**src/rtl/adc_monitor.sv**
```systemverilog
// ADC sample post-processing: power-of-two block averaging, scaling to display
// units with saturation, min/max tracking, display hold and a registered display mux.
module adc_monitor #(
    parameter int DATA_W       = 16,
    parameter int AVG_LOG2_MAX = 4,
    parameter int SCALE_MUL    = 278,
    parameter int SCALE_SHIFT  = 10,
    parameter int OUT_W        = 16
) (
    input  logic              clk,
    input  logic              rst_n,
    input  logic [DATA_W-1:0] sample_in,
    input  logic              sample_valid,
    input  logic [2:0]        avg_log2,
    input  logic              hold,
    input  logic              clr_peak,
    input  logic [1:0]        disp_sel,
    output logic [OUT_W-1:0]  avg_out,
    output logic [OUT_W-1:0]  min_out,
    output logic [OUT_W-1:0]  max_out,
    output logic [OUT_W-1:0]  disp_out,
    output logic              out_valid,
    output logic              ovr
);

    localparam int ACC_W  = DATA_W + AVG_LOG2_MAX;
    localparam int CNT_W  = AVG_LOG2_MAX + 1;
    localparam int PROD_W = DATA_W + 32;

    logic [ACC_W-1:0]  r_acc;
    logic [CNT_W-1:0]  r_cnt;
    logic [2:0]        r_blk_l;
    logic [DATA_W-1:0] r_avg;
    logic              r_avg_vld;
    logic [DATA_W-1:0] r_raw;

    logic [2:0]        w_l_req;
    logic [2:0]        w_blk_l;
    logic              w_last;
    logic [ACC_W-1:0]  w_acc_sum;
    logic [DATA_W-1:0] w_avg_next;
    logic [PROD_W-1:0] w_prod;
    logic [PROD_W-1:0] w_scaled_full;
    logic              w_sat;
    logic [OUT_W-1:0]  w_scaled;
    logic              w_update;
    logic [OUT_W-1:0]  w_raw_ext;
    logic [OUT_W-1:0]  w_disp_next;

    // The block length is taken from avg_log2 only on the first sample of a block.
    assign w_l_req    = ({29'd0, avg_log2} > AVG_LOG2_MAX) ? 3'(AVG_LOG2_MAX) : avg_log2;
    assign w_blk_l    = (r_cnt == '0) ? w_l_req : r_blk_l;
    assign w_last     = sample_valid && (r_cnt == ((CNT_W'(1) << w_blk_l) - CNT_W'(1)));
    assign w_acc_sum  = r_acc + ACC_W'(sample_in);
    assign w_avg_next = DATA_W'(w_acc_sum >> w_blk_l);

    // NOTE: sequential state uses non-blocking assignments so every register
    // samples pre-edge values regardless of statement order.
    always_ff @(posedge clk or negedge rst_n) begin
        if (!rst_n) begin
            r_acc     <= '0;
            r_cnt     <= '0;
            r_blk_l   <= '0;
            r_avg     <= '0;
            r_avg_vld <= 1'b0;
            r_raw     <= '0;
        end else begin
            r_avg_vld <= w_last;
            if (w_last) begin
                r_avg <= w_avg_next;
            end
            if (sample_valid) begin
                if (r_cnt == '0) begin
                    r_blk_l <= w_l_req;
                end
                if (w_last) begin
                    r_acc <= '0;
                    r_cnt <= '0;
                end else begin
                    r_acc <= w_acc_sum;
                    r_cnt <= r_cnt + CNT_W'(1);
                end
                if (!hold) begin
                    r_raw <= sample_in;
                end
            end
        end
    end

    assign w_prod        = PROD_W'(r_avg) * PROD_W'(SCALE_MUL);
    assign w_scaled_full = w_prod >> SCALE_SHIFT;
    assign w_sat         = |w_scaled_full[PROD_W-1:OUT_W];
    assign w_scaled      = w_sat ? '1 : w_scaled_full[OUT_W-1:0];
    assign w_update      = r_avg_vld && !hold;

    // A clear coincident with a new average lets that average seed both peaks.
    always_ff @(posedge clk or negedge rst_n) begin
        if (!rst_n) begin
            avg_out   <= '0;
            min_out   <= '1;
            max_out   <= '0;
            out_valid <= 1'b0;
            ovr       <= 1'b0;
        end else begin
            out_valid <= w_update;
            ovr       <= (clr_peak ? 1'b0 : ovr) | (r_avg_vld & w_sat);
            if (w_update) begin
                avg_out <= w_scaled;
            end
            if (clr_peak && w_update) begin
                min_out <= w_scaled;
                max_out <= w_scaled;
            end else if (clr_peak) begin
                min_out <= '1;
                max_out <= '0;
            end else if (w_update) begin
                if (w_scaled < min_out) min_out <= w_scaled;
                if (w_scaled > max_out) max_out <= w_scaled;
            end
        end
    end

    assign w_raw_ext = OUT_W'(r_raw);

    // NOTE: the default assignment first keeps this combinational block latch-free.
    always_comb begin
        w_disp_next = avg_out;
        case (disp_sel)
            2'd1:    w_disp_next = min_out;
            2'd2:    w_disp_next = max_out;
            2'd3:    w_disp_next = w_raw_ext;
            default: w_disp_next = avg_out;
        endcase
    end

    always_ff @(posedge clk or negedge rst_n) begin
        if (!rst_n) begin
            disp_out <= '0;
        end else begin
            disp_out <= w_disp_next;
        end
    end

endmodule

```
**config.mk**
```make
export PLATFORM = ihp-sg13g2
export DESIGN_NAME = adc_monitor
export DESIGN_NICKNAME = d
export VERILOG_FILES = /design/src/rtl/adc_monitor.sv
export SDC_FILE = /design/constraint.sdc
export NUM_CORES = 1
export LEC_CHECK = 0
export BUFFER_PORTS_ARGS = -buffer_cell sg13g2_buf_2
export CORE_UTILIZATION = 59
export CTS_CLUSTER_DIAMETER = 40
export DETAILED_ROUTE_END_ITERATION = 8
export HOLD_SLACK_MARGIN = 0.05
export PLACE_DENSITY = 0.8
export SLEW_MARGIN = 0
export SYNTH_ARGS = -nofsm -noshare
export SYNTH_HDL_FRONTEND = slang
export SYNTH_SLANG_ARGS = --single-unit
```
**constraint.sdc**
```tcl
create_clock -name clk -period 8.27 [get_ports clk]
set_input_delay 1.654 -clock clk [delete_from_list [all_inputs] [get_ports clk]]
set_output_delay 1.654 -clock clk [all_outputs]
set_load 0.01 [all_outputs]
```
**ihp-sg13g2_excerpts/config.mk**
```make
# From ihp-sg13g2/config.mk (excerpt)
# A value set with ?= is a default, which the design's own settings replace.
export DONT_USE_CELLS += \
sg13g2_lgcp_1 \
sg13g2_sighold \
sg13g2_slgcp_1 \
sg13g2_dfrbp_2
export IO_PLACER_V ?= Metal2
export IO_PLACER_H ?= Metal3
export MIN_ROUTING_LAYER    ?= Metal2
export MAX_ROUTING_LAYER    ?= Metal5
```
**ihp-sg13g2_excerpts/tech.lef**
```lef
# From ihp-sg13g2/lef/sg13g2_tech.lef (excerpt)
LAYER Metal1
  TYPE ROUTING ;
  DIRECTION HORIZONTAL ;
  PITCH 0.42 ;
  WIDTH 0.16 ;
END Metal1
LAYER Metal2
  TYPE ROUTING ;
  DIRECTION VERTICAL ;
  PITCH 0.48 ;
  WIDTH 0.20 ;
END Metal2
LAYER Metal3
  TYPE ROUTING ;
  DIRECTION HORIZONTAL ;
  PITCH 0.42 ;
  WIDTH 0.20 ;
END Metal3
LAYER Metal4
  TYPE ROUTING ;
  DIRECTION VERTICAL ;
  PITCH 0.48 ;
  WIDTH 0.20 ;
END Metal4
LAYER Metal5
  TYPE ROUTING ;
  DIRECTION HORIZONTAL ;
  PITCH 0.42 ;
  WIDTH 0.20 ;
END Metal5
# From ihp-sg13g2/lef/sg13g2_stdcell.lef (excerpt)
SITE CoreSite
  CLASS CORE ;
  SIZE 0.48 BY 3.78 ;
END CoreSite
```
**ihp-sg13g2_excerpts/setRC.tcl**
```tcl
# From ihp-sg13g2/setRC.tcl (excerpt)
# kohm/um and pF/um, for estimates until the routed wires are extracted.
set_layer_rc -layer Metal2 -resistance 2.53519E-03 -capacitance 1.69121E-04
set_layer_rc -layer Metal3 -resistance 1.54329E-03 -capacitance 1.82832E-04
set_layer_rc -layer Metal4 -resistance 6.31424E-04 -capacitance 1.66454E-04
set_layer_rc -layer Metal5 -resistance 6.84051E-04 -capacitance 8.57431E-05
set_wire_rc -signal -resistance 2.07259E-03 -capacitance 1.73072E-04
set_wire_rc -clock -resistance 2.48603E-03 -capacitance 1.44812E-04
```
**ihp-sg13g2_excerpts/cells.lib**
```liberty
/* An excerpt, not the whole library; the values are those that the flow read. It holds, for a
   selection of cell families, the type with the most instances after synthesis of the first run.
   Some cells of the worst setup path after synthesis of the first run are included. Some of that
   path's arcs have their delay table, with only the index points near the path's slews and loads.
   Where several tables fit an arc's edges, the slowest sets its delay; tables that set no delay on
   this path are left out. The other tables are samples, cut to their first index points. Other
   cells, attributes and tables are omitted. */
/* ihp-sg13g2/lib/sg13g2_stdcell_typ_1p20V_25C.lib */
library (sg13g2_stdcell_typ_1p20V_25C) {
  delay_model : table_lookup;
  capacitive_load_unit (1,pf);
  leakage_power_unit : "1pW";
  time_unit : "1ns";
  voltage_unit : "1V";
  nom_temperature : 25;
  nom_voltage : 1.2;
  operating_conditions (sg13g2_stdcell_typ_1p20V_25C) {
    process : 1;
    temperature : 25;
    voltage : 1.2;
  }
  lu_table_template (TIMING_DELAY_7x7ds1) {
    variable_1 : input_net_transition;
    variable_2 : total_output_net_capacitance;
  }
  power_lut_template (passive_POWER_7x1ds1) {
    variable_1 : input_transition_time;
  }
  cell (sg13g2_a21o_1) {
    area : 12.7008;
    pin (X) {
      direction : "output";
      function : "((A1*A2)+B1)";
      timing () {
        related_pin : "A1";
        timing_sense : positive_unate;
        timing_type : combinational;
        when : "!B1";
        cell_rise (TIMING_DELAY_7x7ds1) {
          index_1 ("0.0186, 0.0966");
          index_2 ("0.001, 0.0234, 0.039");
          values ( \
            "0.0807687, 0.15146, 0.195473", \
            "0.116643, 0.187459, 0.231451" \
          );
        }
      }
    }
    pin (A1) {
      direction : "input";
      capacitance : 0.00271758;
      rise_capacitance : 0.00270998;
      fall_capacitance : 0.00272519;
    }
    pin (A2) {
      direction : "input";
      capacitance : 0.00280734;
      rise_capacitance : 0.00285139;
      fall_capacitance : 0.00276328;
    }
    pin (B1) {
      direction : "input";
      capacitance : 0.00263163;
      rise_capacitance : 0.00269596;
      fall_capacitance : 0.00256731;
    }
  }
  cell (sg13g2_and4_1) {
    area : 14.5152;
    pin (X) {
      direction : "output";
      function : "(A*B*C*D)";
      timing () {
        related_pin : "C";
        timing_sense : positive_unate;
        timing_type : combinational;
        cell_fall (TIMING_DELAY_7x7ds1) {
          index_1 ("0.0186, 0.0966, 0.174");
          index_2 ("0.001, 0.0234");
          values ( \
            "0.072987, 0.131599", \
            "0.111721, 0.171103", \
            "0.138432, 0.19938" \
          );
        }
      }
    }
    pin (A) {
      direction : "input";
      capacitance : 0.00236977;
      rise_capacitance : 0.0023564;
      fall_capacitance : 0.00238314;
    }
    pin (B) {
      direction : "input";
      capacitance : 0.00249579;
      rise_capacitance : 0.00253026;
      fall_capacitance : 0.00246131;
    }
    pin (C) {
      direction : "input";
      capacitance : 0.00249119;
      rise_capacitance : 0.00253497;
      fall_capacitance : 0.00244741;
    }
    pin (D) {
      direction : "input";
      capacitance : 0.00249915;
      rise_capacitance : 0.00255237;
      fall_capacitance : 0.00244592;
    }
  }
  cell (sg13g2_buf_1) {
    area : 7.2576;
    cell_leakage_power : 110.317;
    pin (X) {
      direction : "output";
      function : "A";
      timing () {
        related_pin : "A";
        timing_sense : positive_unate;
        timing_type : combinational;
        cell_fall (TIMING_DELAY_7x7ds1) {
          index_1 ("0.0186, 0.0966, 0.174");
          index_2 ("0.001, 0.0234, 0.039");
          values ( \
            "0.0526983, 0.107891, 0.142774", \
            "0.0854813, 0.142136, 0.177085", \
            "0.105421, 0.163464, 0.198522" \
          );
        }
      }
    }
    pin (A) {
      direction : "input";
      capacitance : 0.00226339;
      rise_capacitance : 0.00229273;
      fall_capacitance : 0.00223405;
    }
  }
  cell (sg13g2_dfrbpq_1) {
    area : 48.9888;
    cell_leakage_power : 510.516;
    pin (Q) {
      direction : "output";
      function : "IQ";
    }
    pin (CLK) {
      direction : "input";
      capacitance : 0.00276968;
      rise_capacitance : 0.00296935;
      fall_capacitance : 0.00253673;
      internal_power () {
        rise_power (passive_POWER_7x1ds1) {
          index_1 ("0.0186, 0.0966");
          values ( \
            "0.0110468, 0.0106605" \
          );
        }
      }
    }
    pin (D) {
      direction : "input";
      capacitance : 0.00141962;
      rise_capacitance : 0.00140953;
      fall_capacitance : 0.00142972;
    }
    pin (RESET_B) {
      direction : "input";
      capacitance : 0.00508666;
      rise_capacitance : 0.00509659;
      fall_capacitance : 0.00507838;
    }
    ff (IQ,IQN) {
      clear : "RESET_B'";
      clocked_on : "CLK";
      next_state : "D";
    }
  }
  cell (sg13g2_nand2_1) {
    area : 7.2576;
    cell_leakage_power : 81.2456;
    pin (Y) {
      direction : "output";
      function : "!(A*B)";
    }
    pin (A) {
      direction : "input";
      capacitance : 0.00288593;
      rise_capacitance : 0.00292764;
      fall_capacitance : 0.00284422;
    }
    pin (B) {
      direction : "input";
      capacitance : 0.00297812;
      rise_capacitance : 0.00309603;
      fall_capacitance : 0.0028602;
    }
  }
  cell (sg13g2_nand3_1) {
    area : 9.072;
    pin (Y) {
      direction : "output";
      function : "!(A*B*C)";
      timing () {
        related_pin : "B";
        timing_sense : negative_unate;
        timing_type : combinational;
        cell_rise (TIMING_DELAY_7x7ds1) {
          index_1 ("0.0186, 0.0966");
          index_2 ("0.001, 0.0234");
          values ( \
            "0.0295372, 0.0930953", \
            "0.057047, 0.136423" \
          );
        }
      }
    }
    pin (A) {
      direction : "input";
      capacitance : 0.00287977;
      rise_capacitance : 0.00291574;
      fall_capacitance : 0.0028438;
    }
    pin (B) {
      direction : "input";
      capacitance : 0.00300949;
      rise_capacitance : 0.00311491;
      fall_capacitance : 0.00290407;
    }
    pin (C) {
      direction : "input";
      capacitance : 0.00297917;
      rise_capacitance : 0.00310025;
      fall_capacitance : 0.00285809;
    }
  }
  cell (sg13g2_nor2_1) {
    area : 7.2576;
    cell_leakage_power : 82.9235;
    pin (Y) {
      direction : "output";
      function : "!(A+B)";
    }
    pin (A) {
      direction : "input";
      capacitance : 0.00304068;
      rise_capacitance : 0.00301218;
      fall_capacitance : 0.00306918;
    }
    pin (B) {
      direction : "input";
      capacitance : 0.00291906;
      rise_capacitance : 0.00299277;
      fall_capacitance : 0.00284534;
    }
  }
  cell (sg13g2_nor4_1) {
    area : 10.8864;
    pin (Y) {
      direction : "output";
      function : "!(A+B+C+D)";
      timing () {
        related_pin : "B";
        timing_sense : negative_unate;
        timing_type : combinational;
        cell_fall (TIMING_DELAY_7x7ds1) {
          index_1 ("0.0186, 0.0966, 0.174");
          index_2 ("0.001, 0.0234, 0.039");
          values ( \
            "0.0302122, 0.0833234, 0.118514", \
            "0.0628627, 0.130771, 0.167919", \
            "0.0823981, 0.167724, 0.210465" \
          );
        }
      }
    }
    pin (A) {
      direction : "input";
      capacitance : 0.00298675;
      rise_capacitance : 0.0029524;
      fall_capacitance : 0.00302109;
    }
    pin (B) {
      direction : "input";
      capacitance : 0.003003;
      rise_capacitance : 0.00299387;
      fall_capacitance : 0.00301212;
    }
    pin (C) {
      direction : "input";
      capacitance : 0.00297233;
      rise_capacitance : 0.00298617;
      fall_capacitance : 0.00295848;
    }
    pin (D) {
      direction : "input";
      capacitance : 0.00283259;
      rise_capacitance : 0.00292446;
      fall_capacitance : 0.00274073;
    }
  }
  cell (sg13g2_o21ai_1) {
    area : 9.072;
    cell_leakage_power : 126.64;
    pin (Y) {
      direction : "output";
      function : "!((A1+A2)*B1)";
      timing () {
        related_pin : "A1";
        timing_sense : negative_unate;
        timing_type : combinational;
        cell_rise (TIMING_DELAY_7x7ds1) {
          index_1 ("0.0186, 0.0966");
          index_2 ("0.001, 0.0234");
          values ( \
            "0.0668415, 0.223627", \
            "0.0953483, 0.256032" \
          );
        }
      }
    }
    pin (A1) {
      direction : "input";
      capacitance : 0.00337155;
      rise_capacitance : 0.00346418;
      fall_capacitance : 0.00327892;
    }
    pin (A2) {
      direction : "input";
      capacitance : 0.0033406;
      rise_capacitance : 0.00352754;
      fall_capacitance : 0.00315366;
    }
    pin (B1) {
      direction : "input";
      capacitance : 0.00320963;
      rise_capacitance : 0.00329962;
      fall_capacitance : 0.00311964;
    }
  }
  cell (sg13g2_or4_1) {
    area : 14.5152;
    pin (X) {
      direction : "output";
      function : "(A+B+C+D)";
      timing () {
        related_pin : "A";
        timing_sense : positive_unate;
        timing_type : combinational;
        cell_fall (TIMING_DELAY_7x7ds1) {
          index_1 ("0.0186, 0.0966, 0.174");
          index_2 ("0.001, 0.0234");
          values ( \
            "0.186325, 0.273292", \
            "0.21251, 0.299456", \
            "0.231399, 0.318971" \
          );
        }
      }
    }
    pin (A) {
      direction : "input";
      capacitance : 0.00258785;
      rise_capacitance : 0.00260102;
      fall_capacitance : 0.00257468;
    }
    pin (B) {
      direction : "input";
      capacitance : 0.00249715;
      rise_capacitance : 0.00253225;
      fall_capacitance : 0.00246206;
    }
    pin (C) {
      direction : "input";
      capacitance : 0.00246439;
      rise_capacitance : 0.00251537;
      fall_capacitance : 0.00241342;
    }
    pin (D) {
      direction : "input";
      capacitance : 0.00238229;
      rise_capacitance : 0.00248657;
      fall_capacitance : 0.00227801;
    }
  }
}
```
== Word-level counts from Yosys, hierarchy flattened ==
Index checks and enable logic that the tools add are counted.
W data, S select, Z words.
Word-level totals
  logic and storage cells: 49
  register bits after elaboration: 125
  output and inout bits: 66
  input port bits: 26
Cells by class
  muxes and demuxes: 13
  add/subtract/negate cells: 3
  equal/unequal tests: 4
  order comparisons: 3
  reduce and logical (&&, ||, !) cells: 11
  bitwise logic cells: 1
  shifts and indexed selects: 2
  multipliers: 1
Operators by type and width (count)
  $mux W16: 8
  $pmux W16 S3: 1
  $mul A16 B8 Y24 const B: 1
  $add A20 B16 Y20: 1
  $mux W20: 1
  $shr A20 B3 Y16: 1
  $gt A15 B16 Y1: 1
  $lt A15 B16 Y1: 1
  $reduce_bool A3 Y1: 3
  $mux W3: 2
  $reduce_and A2 Y1: 3
  $add A5 B1 Y5 const B: 1
  $eq A5 B5 Y1: 1
  $logic_not A5 Y1: 1
  $mux W5: 1
  $shl A1 B3 Y5 const A: 1
  $sub A5 B1 Y5 const B: 1
  $eq A2 B2 Y1 const B: 2
  $gt A3 B3 Y1 const B: 1
  $logic_and A1 B1 Y1: 3
  $eq A2 B1 Y1 const B: 1
  $logic_not A1 Y1: 1
  $not A1 Y1: 1

== Logic depth before layout (Yosys ltp) ==
Gate-level depths: netlist of the first run.
  word-level depth: 8
  gate-level depth with buffers: 26

== Worst setup path before layout of the first run ==
Ideal clock, no wire load.
  path kind: input to register
  start: input sample_in[0]
  end: register r_avg[15]
  setup slack: 4.143 ns
  library setup time: 0.123 ns
  stages: 21
  arrival: 4.003 ns
  cell sequence: buf_1 > a21o_1 > a221oi_1 > nor4_1 > o21ai_1 > nand3_1 > nand3_1 > buf_1 > a21o_1 > buf_1 > a21oi_1 > or4_1 > buf_1 > o21ai_1 > a21oi_1 > buf_1 > and4_1 > or4_1 > a21oi_1 > a21oi_1 > a21oi_1
On the way
  longest elaborated chain between the ends: 2
Ends and longest elaborated chain
  start, declared: RTL line 12  | input logic [DATA_W-1:0] sample_in,
  $add A20 B16 Y20: RTL line 54  | assign w_acc_sum = r_acc + ACC_W'(sample_in);
  $shr A20 B3 Y16: RTL line 55  | assign w_avg_next = DATA_W'(w_acc_sum >> w_blk_l);
  end signal, assigned: RTL line 70  | r_avg <= w_avg_next;
  end, declared: RTL line 33  | logic [DATA_W-1:0] r_avg;
No other way between the ends.
A chain may end at the register's enable or synchronous reset.

== Final worst setup path of the first run ==
  start: register r_avg[9]
  end: register min_out[9]
On the way
  longest elaborated chain between the ends: 5
  elaborated cells on any way between the ends: 8
  those cells by class: 1 x mul; 1 x order compare; 4 x mux; 2 x reduce/logical
Ends and longest elaborated chain
  $mul A16 B8 Y24 *: RTL line 90  | assign w_prod = PROD_W'(r_avg) * PROD_W'(SCALE_MUL);
  parallel branches: the longest is 4 deep, another holds $lt A15 B16 Y1
  end signal, assigned: RTL line 111  | min_out <= w_scaled;
  end signal, assigned: RTL line 117  | if (w_scaled < min_out) min_out <= w_scaled;
  end, declared: RTL line 19  | output logic [OUT_W-1:0] min_out,
Every way passes the cells marked *. The select of a mux whose other input is x is not followed.

== Use of the excerpt's cells after synthesis of the first run ==
Cells by type
  o21ai_1: count 186, total area 1687.4 um^2
  nand2_1: count 170, total area 1233.8 um^2
  buf_1: count 146, total area 1059.6 um^2
  nor2_1: count 139, total area 1008.8 um^2
  dfrbpq_1: count 124, total area 6074.6 um^2
  a21o_1: count 58, total area 736.6 um^2
  nand3_1: count 41, total area 372.0 um^2
  nor4_1: count 30, total area 326.6 um^2
  and4_1: count 19, total area 275.8 um^2
  or4_1: count 7, total area 101.6 um^2
  types not in the excerpt (30): count 783, total area 9348.3 um^2
  total: count 1703, total area 22225.1 um^2

== Worst setup path after synthesis of the first run, arc by arc ==
Ideal clock, no wire load.
Launch
  path kind: input to register
  input arrival: 1.6540 ns
Arc by arc
  buf_1: timing arc A -> X, transitions fall -> fall, input slew 0.0000 ns, load 0.0224 pF, cell delay 0.0972 ns, arrival at the output 1.7512 ns
  a21o_1: timing arc A1 -> X, transitions fall -> fall, input slew 0.0766 ns, load 0.0060 pF, cell delay 0.1285 ns, arrival at the output 1.8796 ns
  a221oi_1: timing arc B2 -> Y, transitions fall -> rise, input slew 0.0367 ns, load 0.0060 pF, cell delay 0.1586 ns, arrival at the output 2.0382 ns
  nor4_1: timing arc B -> Y, transitions rise -> fall, input slew 0.1443 ns, load 0.0064 pF, cell delay 0.0937 ns, arrival at the output 2.1319 ns
  o21ai_1: timing arc A1 -> Y, transitions fall -> rise, input slew 0.0611 ns, load 0.0088 pF, cell delay 0.1374 ns, arrival at the output 2.2693 ns
  nand3_1: timing arc A -> Y, transitions rise -> fall, input slew 0.1253 ns, load 0.0029 pF, cell delay 0.0886 ns, arrival at the output 2.3579 ns
  nand3_1: timing arc B -> Y, transitions fall -> rise, input slew 0.0673 ns, load 0.0023 pF, cell delay 0.0509 ns, arrival at the output 2.4088 ns
  buf_1: timing arc A -> X, transitions rise -> rise, input slew 0.0362 ns, load 0.0204 pF, cell delay 0.1140 ns, arrival at the output 2.5229 ns
  a21o_1: timing arc A1 -> X, transitions rise -> rise, input slew 0.0918 ns, load 0.0023 pF, cell delay 0.1185 ns, arrival at the output 2.6414 ns
  buf_1: timing arc A -> X, transitions rise -> rise, input slew 0.0272 ns, load 0.0198 pF, cell delay 0.1084 ns, arrival at the output 2.7497 ns
  a21oi_1: timing arc B1 -> Y, transitions rise -> fall, input slew 0.0893 ns, load 0.0025 pF, cell delay 0.0468 ns, arrival at the output 2.7966 ns
  or4_1: timing arc B -> X, transitions fall -> fall, input slew 0.0400 ns, load 0.0022 pF, cell delay 0.1934 ns, arrival at the output 2.9900 ns
  buf_1: timing arc A -> X, transitions fall -> fall, input slew 0.0397 ns, load 0.0312 pF, cell delay 0.1345 ns, arrival at the output 3.1245 ns
  o21ai_1: timing arc A2 -> Y, transitions fall -> rise, input slew 0.1031 ns, load 0.0057 pF, cell delay 0.1242 ns, arrival at the output 3.2487 ns
  a21oi_1: timing arc A2 -> Y, transitions rise -> fall, input slew 0.1028 ns, load 0.0022 pF, cell delay 0.0798 ns, arrival at the output 3.3284 ns
  buf_1: timing arc A -> X, transitions fall -> fall, input slew 0.0433 ns, load 0.0280 pF, cell delay 0.1291 ns, arrival at the output 3.4576 ns
  and4_1: timing arc C -> X, transitions fall -> fall, input slew 0.0938 ns, load 0.0026 pF, cell delay 0.1145 ns, arrival at the output 3.5721 ns
  or4_1: timing arc A -> X, transitions fall -> fall, input slew 0.0241 ns, load 0.0028 pF, cell delay 0.1952 ns, arrival at the output 3.7672 ns
  a21oi_1: timing arc B1 -> Y, transitions fall -> rise, input slew 0.0415 ns, load 0.0066 pF, cell delay 0.0864 ns, arrival at the output 3.8536 ns
  a21oi_1: timing arc A2 -> Y, transitions rise -> fall, input slew 0.0867 ns, load 0.0030 pF, cell delay 0.0780 ns, arrival at the output 3.9316 ns
  a21oi_1: timing arc A2 -> Y, transitions fall -> rise, input slew 0.0586 ns, load 0.0014 pF, cell delay 0.0718 ns, arrival at the output 4.0034 ns
End of the path
  arrival: 4.0034 ns
  data required time: 8.1468 ns
  setup slack: 4.1434 ns

==> impl_results.md, run 1 <==
* WS Path Type: flop to flop
* Slew @ Worst Pin at between 600 and 700 ps
* Die footprint at approximately 52000 um^2
* Clock Pin Slew Worst Setup and Hold Paths at approximately 30 ps
* Post-CTS Hold Buffers at 0
* Fmax at 227 MHz
* TNS Setup at 0 ps
* Gr ovfl total at 0
* Wire length per cell at 27.7 um
* Max_cap viols at 0
* Antenna Cells at 0
* Maximum net fanout on the critical path at 8
* DRC violations left at 0
* Drt first-iter violations at between 1000 and 1500
* Row count at 50
* Gp weighted congestion at roughly 0.49
* Vias/cell at between 7 and 8
* Yosys warning count at 1
* Max-fanout violation count at 1
* Initial cell density of the core at about three fifths
* Core area at around 37000 um^2
* Final hold violations at 0
* Worst EP required at roughly 8500 ps
* CTS sink count at about 120
* Sequential Area at 6070 um^2
* WHS at 291 ps
* Final WL at around 48 mm
* Synth Register Bits at approximately 120
* Place WS at roughly 3900 ps
* Via count at 12400
* Max Buffers Root-to-Sink at 3
* Post-cts resize count at 0
* Chip width at 229 um
* Ys flop type: dfrbpq_1
* Setup bufs post-CTS at 0
* CP Capture Type: flop
* Largest net degree at the start of global routing at 17
* Worst-Skew Late Latency at roughly 370 ps
* Initial antenna violation count at 0
* Worst setup margin at around 3900 ps
* Final period util at 53.2%
* Crit path DAT at 4650 ps
* Final Slew Violations at 0
* Final Setup Violations at 0
* Synthesized netlist cell count at 1703
* Synthesized area per cell at around 13 um^2
* Area Growth Syn to Fin at 4.69%
* 1st-pass router iterations at 5
* Busiest grt layer: Metal2
* Status: finished with violations
* CTS tree: built
* Worst Hold Class: flop to flop
* Startpoint Class: flop
* Synth unique cells at 40
* H-tree levels at 5
* Global-route wire length before repair at around 75 mm
* Fillers at 1899
* Die height at ~230 um
* Root Driver: buf_8
* Clock Skews at about 12 ps
* Nets at approximately 1800
* I/O pin count at slightly above 90
* # port buffers at a little under 90
* DP Wirelength at 37.7 mm
* Metal2 global-route usage at a little under a third
* All-Layer GR Usage at a little under an eighth
* RSZ-0062 raised after global routing: no
* Failing checks: max-fanout violations
* Tapcell Cnt at 0
* Vias in the first global route at 11400
* Register area share after synthesis at between 20% and 30%
* Syn Std Cell Area at between 20000 and 25000 um^2
* Worst slew margin at about 75%
* Metal4 Use GR at less than 1%
* Routing usage on Metal3 at ~18%
* Period minus WS final at ~4400 ps
* Post-route ant nets at 0
* Fraction of layout cells with a size suffix above 1 at 8.98%
* CTS buffer count at between 40 and 50
* Footprint of the multi-input gates at 13500 um^2
[flip-flops by register name (all words and copies together), names as in the netlist]
signal / cells
r_avg: 16
r_cnt: 5
r_blk_l: 3
avg_out: 15
out_valid: 1
disp_out: 16
r_acc: 20
r_avg_vld: 1
r_raw: 16
max_out: 15
min_out: 16
[final timing paths]
check	start	end	slack [ps]	cells past startpoint
worst min-delay path	min_out[7]	min_out[7]	290	2
worst max-delay path	r_avg[9]	min_out[9]	3870	18
worst min register to register	min_out[7]	min_out[7]	290	2
max in group asynchronous	rst_n	max_out[6]	5700	5
worst max register to register	r_avg[9]	min_out[9]	3870	18
min in group asynchronous	rst_n	r_acc[3]	1540	1
[through the flow]
step	utilization, %	area, um^2	instances
finish	63.6	23300	1749
global route	63.6	23300	1749
CTS	63.6	23300	1749
detailed placement	59.5	21700	1696
global placement	59.5	21700	1696
floorplan	-	22200	1705
[routing by layer]
| layer | up-vias | part of all wire (%) | wire, um |
|---|---|---|---|
| Metal1 | 6023 | - | - |
| Metal2 | 5721 | 50 | 24300 |
| Metal3 | 635 | 42 | 20300 |
| Metal5 | - | 0.066 | 32 |
| Metal4 | 4 | 8.0 | 3880 |
[cells in the mapped netlist (2+ instances only)]
master,n,area [um^2]
o21ai_1,186,1690
nand2_1,170,1230
buf_1,146,1060
nor2_1,139,1010
dfrbpq_1,124,6070
a21oi_1,121,1100
xnor2_1,83,1200
inv_1,67,365
a21o_1,58,737
xor2_1,55,798
and2_1,49,445
a221oi_1,46,668
nor3_1,43,390
nand3_1,41,372
mux2_1,39,708
buf_2,36,327
a22oi_1,34,369
nand2b_1,32,290
buf_4,30,435
nor4_1,30,327
nor2b_1,28,254
nand4_1,24,261
or2_1,23,209
and4_1,19,276
mux4_1,15,572
buf_8,12,283
nand2_2,10,109
or3_1,10,127
and3_1,7,88.9
or4_1,7,102
nand3b_1,5,63.5
buf_16,3,136
nor2_2,3,32.7
and3_2,2,25.4
[logic make-up (layout without fill, tap and decap cells)]
logic type	Yosys count	count (layout)	share of synthesized area, %
simple gates	646	646	25.6
buf+inv	294	338	11.7
flops	124	124	27.3
xor+xnor	138	138	9.01
other cells	1	3	0.0327
compound gates	446	446	20.6
mux	54	54	5.76
[placed cells by master, fill, tap and decap left out, types with 24 or more instances in the layout]
| cell | synthesis | final |
|---|---|---|
| nor2b_1 | 28 | 28 |
| nand3_1 | 41 | 41 |
| buf_8 | 12 | 33 |
| nand4_1 | 24 | 24 |
| xnor2_1 | 83 | 83 |
| a21oi_1 | 121 | 121 |
| buf_1 | 146 | 130 |
| nor2_1 | 139 | 139 |
| xor2_1 | 55 | 55 |
| mux2_1 | 39 | 39 |
| a22oi_1 | 34 | 34 |
| and2_1 | 49 | 49 |
| a221oi_1 | 46 | 46 |
| a21o_1 | 58 | 58 |
| buf_2 | 36 | 88 |
| dfrbpq_1 | 124 | 124 |
| inv_1 | 67 | 71 |
| nand2b_1 | 32 | 32 |
| nor3_1 | 43 | 43 |
| nor4_1 | 30 | 30 |
| o21ai_1 | 186 | 186 |
| nand2_1 | 170 | 170 |
[cell type report]
type / instances / share of cell area, %
Timing Repair Buffer: 218 / 7.49
Clock buffer: 49 / 6.46
Clock inverter: 4 / 0.0936
Tie cell: 3 / 0.0936
Inverter: 67 / 1.57
Sequential cell: 124 / 26.1
Multi-Input combinational cell: 1284 / 58.2
[worst max-delay path, stage by stage, from the launching register on]
cell and delay (ps):
dfrbpq_1 190, buf_1 170, buf_1 220, xor2_1 340, xnor2_1 310, xnor2_1 160, xnor2_1 270, xnor2_1 330
and4_1 300, nand4_1 140, o21ai_1 170, nor2_2 100, a221oi_1 200, and4_2 240, and4_1 140, a221oi_1 90
a221oi_1 450, buf_1 320, a21o_1 160
Power of run 1 is left out: the tool's default activity adds up to more than one toggle a clock period on the data nets, which glitch-free logic cannot reach.
==> run 2, diff against run 1 <==
clock period = 4.41 ns   (was 8.27 ns; I/O delays follow)
==> impl_results.md, run 2 (same netlist as run 1, synthesis figures left out) <==
* Critical path's most frequent cell: buf_1
* Worst-path cell chain: buf_1 > xor2_1 > xor2_1 > xnor2_1 > nor4_1 > a221oi_1 > o21ai_1 > a21o_1 > nand4_1 > buf_1 > xnor2_1 > a221oi_1 > and4_1 > or4_1 > nor2b_1 > buf_1 > o21ai_1
* R2R Setup Slk at 320 ps
* Fillers at between 1500 and 2000
* Post-route ant nets at 0
* Worst-Skew Late Latency at between 300 and 400 ps
* CTS tree: built
* Final WL at a little under 50 mm
* Vias/cell at a little over 7
* Row count at 50
* Final period util at 92.7%
* Gr ovfl total at 0
* CP Launch Point: r_avg[4]
* Most frequent cells in the layout: o21ai_1 (186), nand2_1 (170), nor2_1 (139), buf_1 (135), dfrbpq_1 (124)
* Gp weighted congestion at 0.500
* Reg-to-reg startpoint: r_avg[4]
* All-Layer GR Usage at between 10 and 15%
* Die footprint at ~52000 um^2
* Antenna Cells at 0
* Global-route wire length before repair at roughly 76 mm
* # port buffers at between 80 and 90
* Crit path DAT at roughly 4300 ps
* Max_cap viols at 0
* WS Path Type: flop to flop
* CTS sink count at ~120
* CP Capture Type: flop
* Most common cell after layout, fill and taps aside: o21ai_1
* Die height at 229 um
* Clock Skews at between 10 and 15 ps
* Critical Path Slowest Stage Cell: o21ai_1
* Final hold violations at 0
* TNS Setup at 0 ps
* Core area at 36600 um^2
* Hold Path Origin: min_out[0]
* Area Growth Syn to Fin at 4.85%
* Largest register FFs at 20
* Via count at 12400
* RSZ-0062 raised after global routing: no
* Worst slew margin at roughly 81%
* Initial antenna violation count at 0
* Maximum net fanout on the critical path at 8
* Hold worst-path end: min_out[0]
* Hold Crit Depth at 2
* Worst Hold Class: flop to flop
* Largest Register: r_acc
* Nets at around 1800
* Max-fanout violation count at 1
* R2R depth at 17
* Final Slew Violations at 0
* Status: finished with violations
* Max Buffers Root-to-Sink at 3
* DP Wirelength at 38.2 mm
* Vias in the first global route at ~12000
* 1st-pass router iterations at 6
* Drt first-iter violations at 1024
* Final Setup Violations at 0
* Tapcell Cnt at 0
* Worst path buffer plus inverter count at 3
* Setup bufs post-CTS at 0
* Period minus WS final at 4090 ps
* Chip width at approximately 230 um
* Worst EP required at 4640 ps
* Fraction of layout cells with a size suffix above 1 at 8.95%
* Worst path top cell family by delay: simple AND/OR/NAND/NOR gates
* Startpoint Class: flop
* I/O pin count at between 90 and 100
* Wire length per cell at between 20 and 30 um
* Place WS at about 480 ps
* Slew @ Worst Pin at ~480 ps
* Post-cts resize count at 0
* Final core utilization at between 60% and 70%
* Fmax at roughly 240 MHz
* Largest stage delay, worst path at 320 ps
* DRC violations left at 0
* Post-CTS Hold Buffers at 0
* Failing checks: max-fanout violations
* Clock Pin Slew Worst Setup and Hold Paths at approximately 20 ps
* Root Driver: buf_8
* Initial cell density of the core at between 60% and 70%
* H-tree levels at 5
* CTS buffer count at just under 50
* Worst reg2reg path endpoint: max_out[2]
* Largest net degree at the start of global routing at 17
* Worst setup margin at 321 ps
==> run 2: how the worst max path moves through the flow <==
stage | to | slack [ps] | cells after the start
global route | max_out[1] | 2 | 17
CTS | max_out[0] | 460 | 17
global placement | max_out[0] | 660 | 17
floorplan | r_avg[15] | 1060 | 21
detailed placement | max_out[0] | 480 | 17
finish | max_out[2] | 320 | 17
==> run 2: routing by layer <==
metal,global-route usage [%],vias up,wire [um]
Metal4,0.965,16,4260
Metal2,31.6,5694,24500
Metal5,0,-,44
Metal3,17.6,682,20100
Metal1,-,6038,-
==> run 2: cell type report <==
type / count / area, um^2 / area share [%]
Multi-Input combinational cell: 1284 / 13500 / 58.1
Sequential cell: 124 / 6070 / 26.1
Timing Repair Buffer: 223 / 1780 / 7.63
Clock buffer: 49 / 1500 / 6.45
Inverter: 67 / 365 / 1.56
Clock inverter: 4 / 21.8 / 0.0934
Tie cell: 3 / 21.8 / 0.0934
==> run 2: per-stage QoR <==
stage                     hold WS (ps)  area, um^2  std cells
final                              291       23300       1754
after global routing               315       23300       1754
after CTS                          292       23300       1754
after floorplan                    263       22200       1705
after detailed placement           287       21800       1701
after global placement             272       21800       1701
==> run 2: worst register-to-register path: cells and delay by family, from the launching register on <==
family,cells,stage delay (ps)
AND/OR/NAND/NOR,5,1070
AO/OA/AOI/OAI,5,1050
XOR/XNOR,4,930
buffers and inverters,3,680
flip-flops,1,220
Power of run 2 is left out for the same reason.
==> run 3, diff against run 2 <==
CELL_PAD_IN_SITES_DETAIL_PLACEMENT = 1   (was default)
CELL_PAD_IN_SITES_GLOBAL_PLACEMENT = 1   (was default)
CORE_UTILIZATION = 44   (was 59)
clock period = 3.6 ns   (was 4.41 ns; I/O delays follow)
==> impl_results.md, run 3 (same netlist as run 1, synthesis figures left out) <==
* Final period util at between 90% and 100%
* Worst-Skew Late Latency at 380 ps
* CP Capture Type: flop
* Initial cell density of the core at roughly 44%
* Fmax at roughly 280 MHz
* Slew @ Worst Pin at 410 ps
* Metal3 wire length at 23.2 mm
* Startpoint Class: flop
* CTS sink count at 124
* Max_cap viols at 0
* Reg-to-reg startpoint: r_avg[4]
* Most common cell after layout, fill and taps aside: buf_1
* Largest Register: r_acc
* Drt first-iter violations at around 720
* All-Layer GR Usage at 10.7%
* Via count at roughly 13000
* Die footprint at 67500 um^2
* # port buffers at slightly below 90
* Hold Crit Depth at 2
* Core area at roughly 50000 um^2
* CTS buffer count at 49
* Chip width at approximately 260 um
* Gp weighted congestion at just over 0.5
* Clock Skews at 21.2 ps
* Hold Path Origin: min_out[10]
* Maximum net fanout on the critical path at 8
* Die height at between 200 and 300 um
* Tapcell Cnt at 0
* Status: finished with violations
* Global-route wire length before repair at approximately 86 mm
* H-tree levels at 5
* Nets at about 1900
* Row count at between 50 and 60
* R2R Setup Slk at 60 ps
* Metal2 global-route usage at 28.4%
* Metal4 Use GR at less than 1%
* Worst reg2reg path endpoint: min_out[1]
* Period minus WS final at 3540 ps
* Initial antenna violation count at 0
* Vias/cell at slightly below 7
* Final core utilization at slightly below 50%
* Footprint of the multi-input gates at 13600 um^2
* Hold worst-path end: min_out[10]
* Final Slew Violations at 0
* Routing usage on Metal3 at 15.4%
* Largest net degree at the start of global routing at 17
* Vias in the first global route at ~12000
* WS Path Type: flop to flop
* Failing checks: max-fanout violations
* Max Buffers Root-to-Sink at 3
* Largest register FFs at 20
* Final hold violations at 0
* Worst slew margin at between 80% and 90%
* Metal2 wire length at roughly 31 mm
* Clock Pin Slew Worst Setup and Hold Paths at ~20 ps
* Gr ovfl total at 0
* Crit path DAT at between 3000 and 4000 ps
* DP Wirelength at about 44 mm
* Post-route ant nets at 0
* Antenna Cells at 0
* Most frequent cells in the layout: buf_1 (196), o21ai_1 (186), nand2_1 (168), nor2_1 (139), dfrbpq_1 (121)
* 1st-pass router iterations at 5
* Final WL at roughly 57 mm
* I/O pin count at 92
* R2R depth at 22
* Max-fanout violation count at 1
* Fillers at approximately 3600
* Root Driver: buf_8
* Wire length per cell at 31.0 um
* Metal4 Routed Length at 2.69 mm
* Area Growth Syn to Fin at 9.03%
* Worst Hold Class: flop to flop
* Sequential Area at 6080 um^2
* Fraction of layout cells with a size suffix above 1 at a little under an eighth
* CTS tree: built
* Worst EP required at about 3800 ps
* DRC violations left at 0
* Busiest grt layer: Metal2
* Final Setup Violations at 0
-- run 3: cell types whose count changed in the layout (fill, tap and decap cells not counted), moves of 3 or more --
cell,before,now
a21oi_1,121,118
a21oi_2,1,4
buf_1,135,196
buf_2,88,116
buf_8,33,37
dfrbpq_1,124,121
dfrbpq_2,0,3
nor4_1,30,24
nor4_2,1,7
-- run 3: what timing repair did --
item / in CTS / in global routing
setup endpoints to repair: 5 / 29
resized for setup: 1 / 31
pin swaps: 0 / 29
hold buffers: 0 / 0
setup buffers: 0 / 55
-- run 3: per-stage QoR --
step	setup TNS, ps	instances	area (um^2)	hold slack, ps	setup slack [ps]
global placement	0	1741	22100	272	115
CTS	0	1794	23700	283	4.17
finish	0	1849	24200	284	58.7
floorplan	0	1705	22200	263	407
detailed placement	-18.5	1741	22100	277	-13.1
global route	-1860	1849	24200	310	-109
-- run 3: cell type report --
type / count / area share (%)
clock inverters: 4 / 0.0898
clock buffers: 49 / 6.21
repair buffers: 318 / 10.7
inverters: 67 / 1.50
flip-flops and latches: 124 / 25.1
multi-input cells: 1284 / 56.3
tie cells: 3 / 0.0898
-- run 3: worst max-delay path by stage --
| stage | startpoint | end | slack [ps] | cells after the start |
|---|---|---|---|---|
| after floorplan | sample_in[0] | r_avg[15] | 410 | 21 |
| after global placement | r_avg[9] | min_out[0] | 120 | 18 |
| after detailed placement | r_avg[9] | min_out[3] | -10 | 17 |
| after CTS | r_avg[5] | max_out[3] | 4 | 20 |
| after global routing | r_avg[4] | min_out[1] | -110 | 21 |
| final | r_avg[4] | min_out[1] | 60 | 22 |
-- run 3: metal layers --
layer / part of all wire [%] / vias to the layer above
Metal1: - / 6221
Metal3: 40 / 407
Metal2: 55 / 6138
Metal5: 0.0017 / -
Metal4: 4.7 / 2
-- run 3: worst max-delay path, cell delays in order (launching register included) --
cell and delay [ps]:
dfrbpq_1 250, buf_2 150, buf_1 130, xnor2_1 130, nand2b_1 60, nand3_1 160, or3_1 210, a221oi_1 190
a221oi_1 150, buf_2 150, o21ai_1 180, buf_2 140, buf_1 90, mux2_1 170, nor2_1 60, a21o_1 130
nor4_1 60, nor4_1 220, a221oi_1 160, a221oi_1 270, buf_4 210, nand2_1 80, o21ai_1 50
Power of run 3 is left out for the same reason.
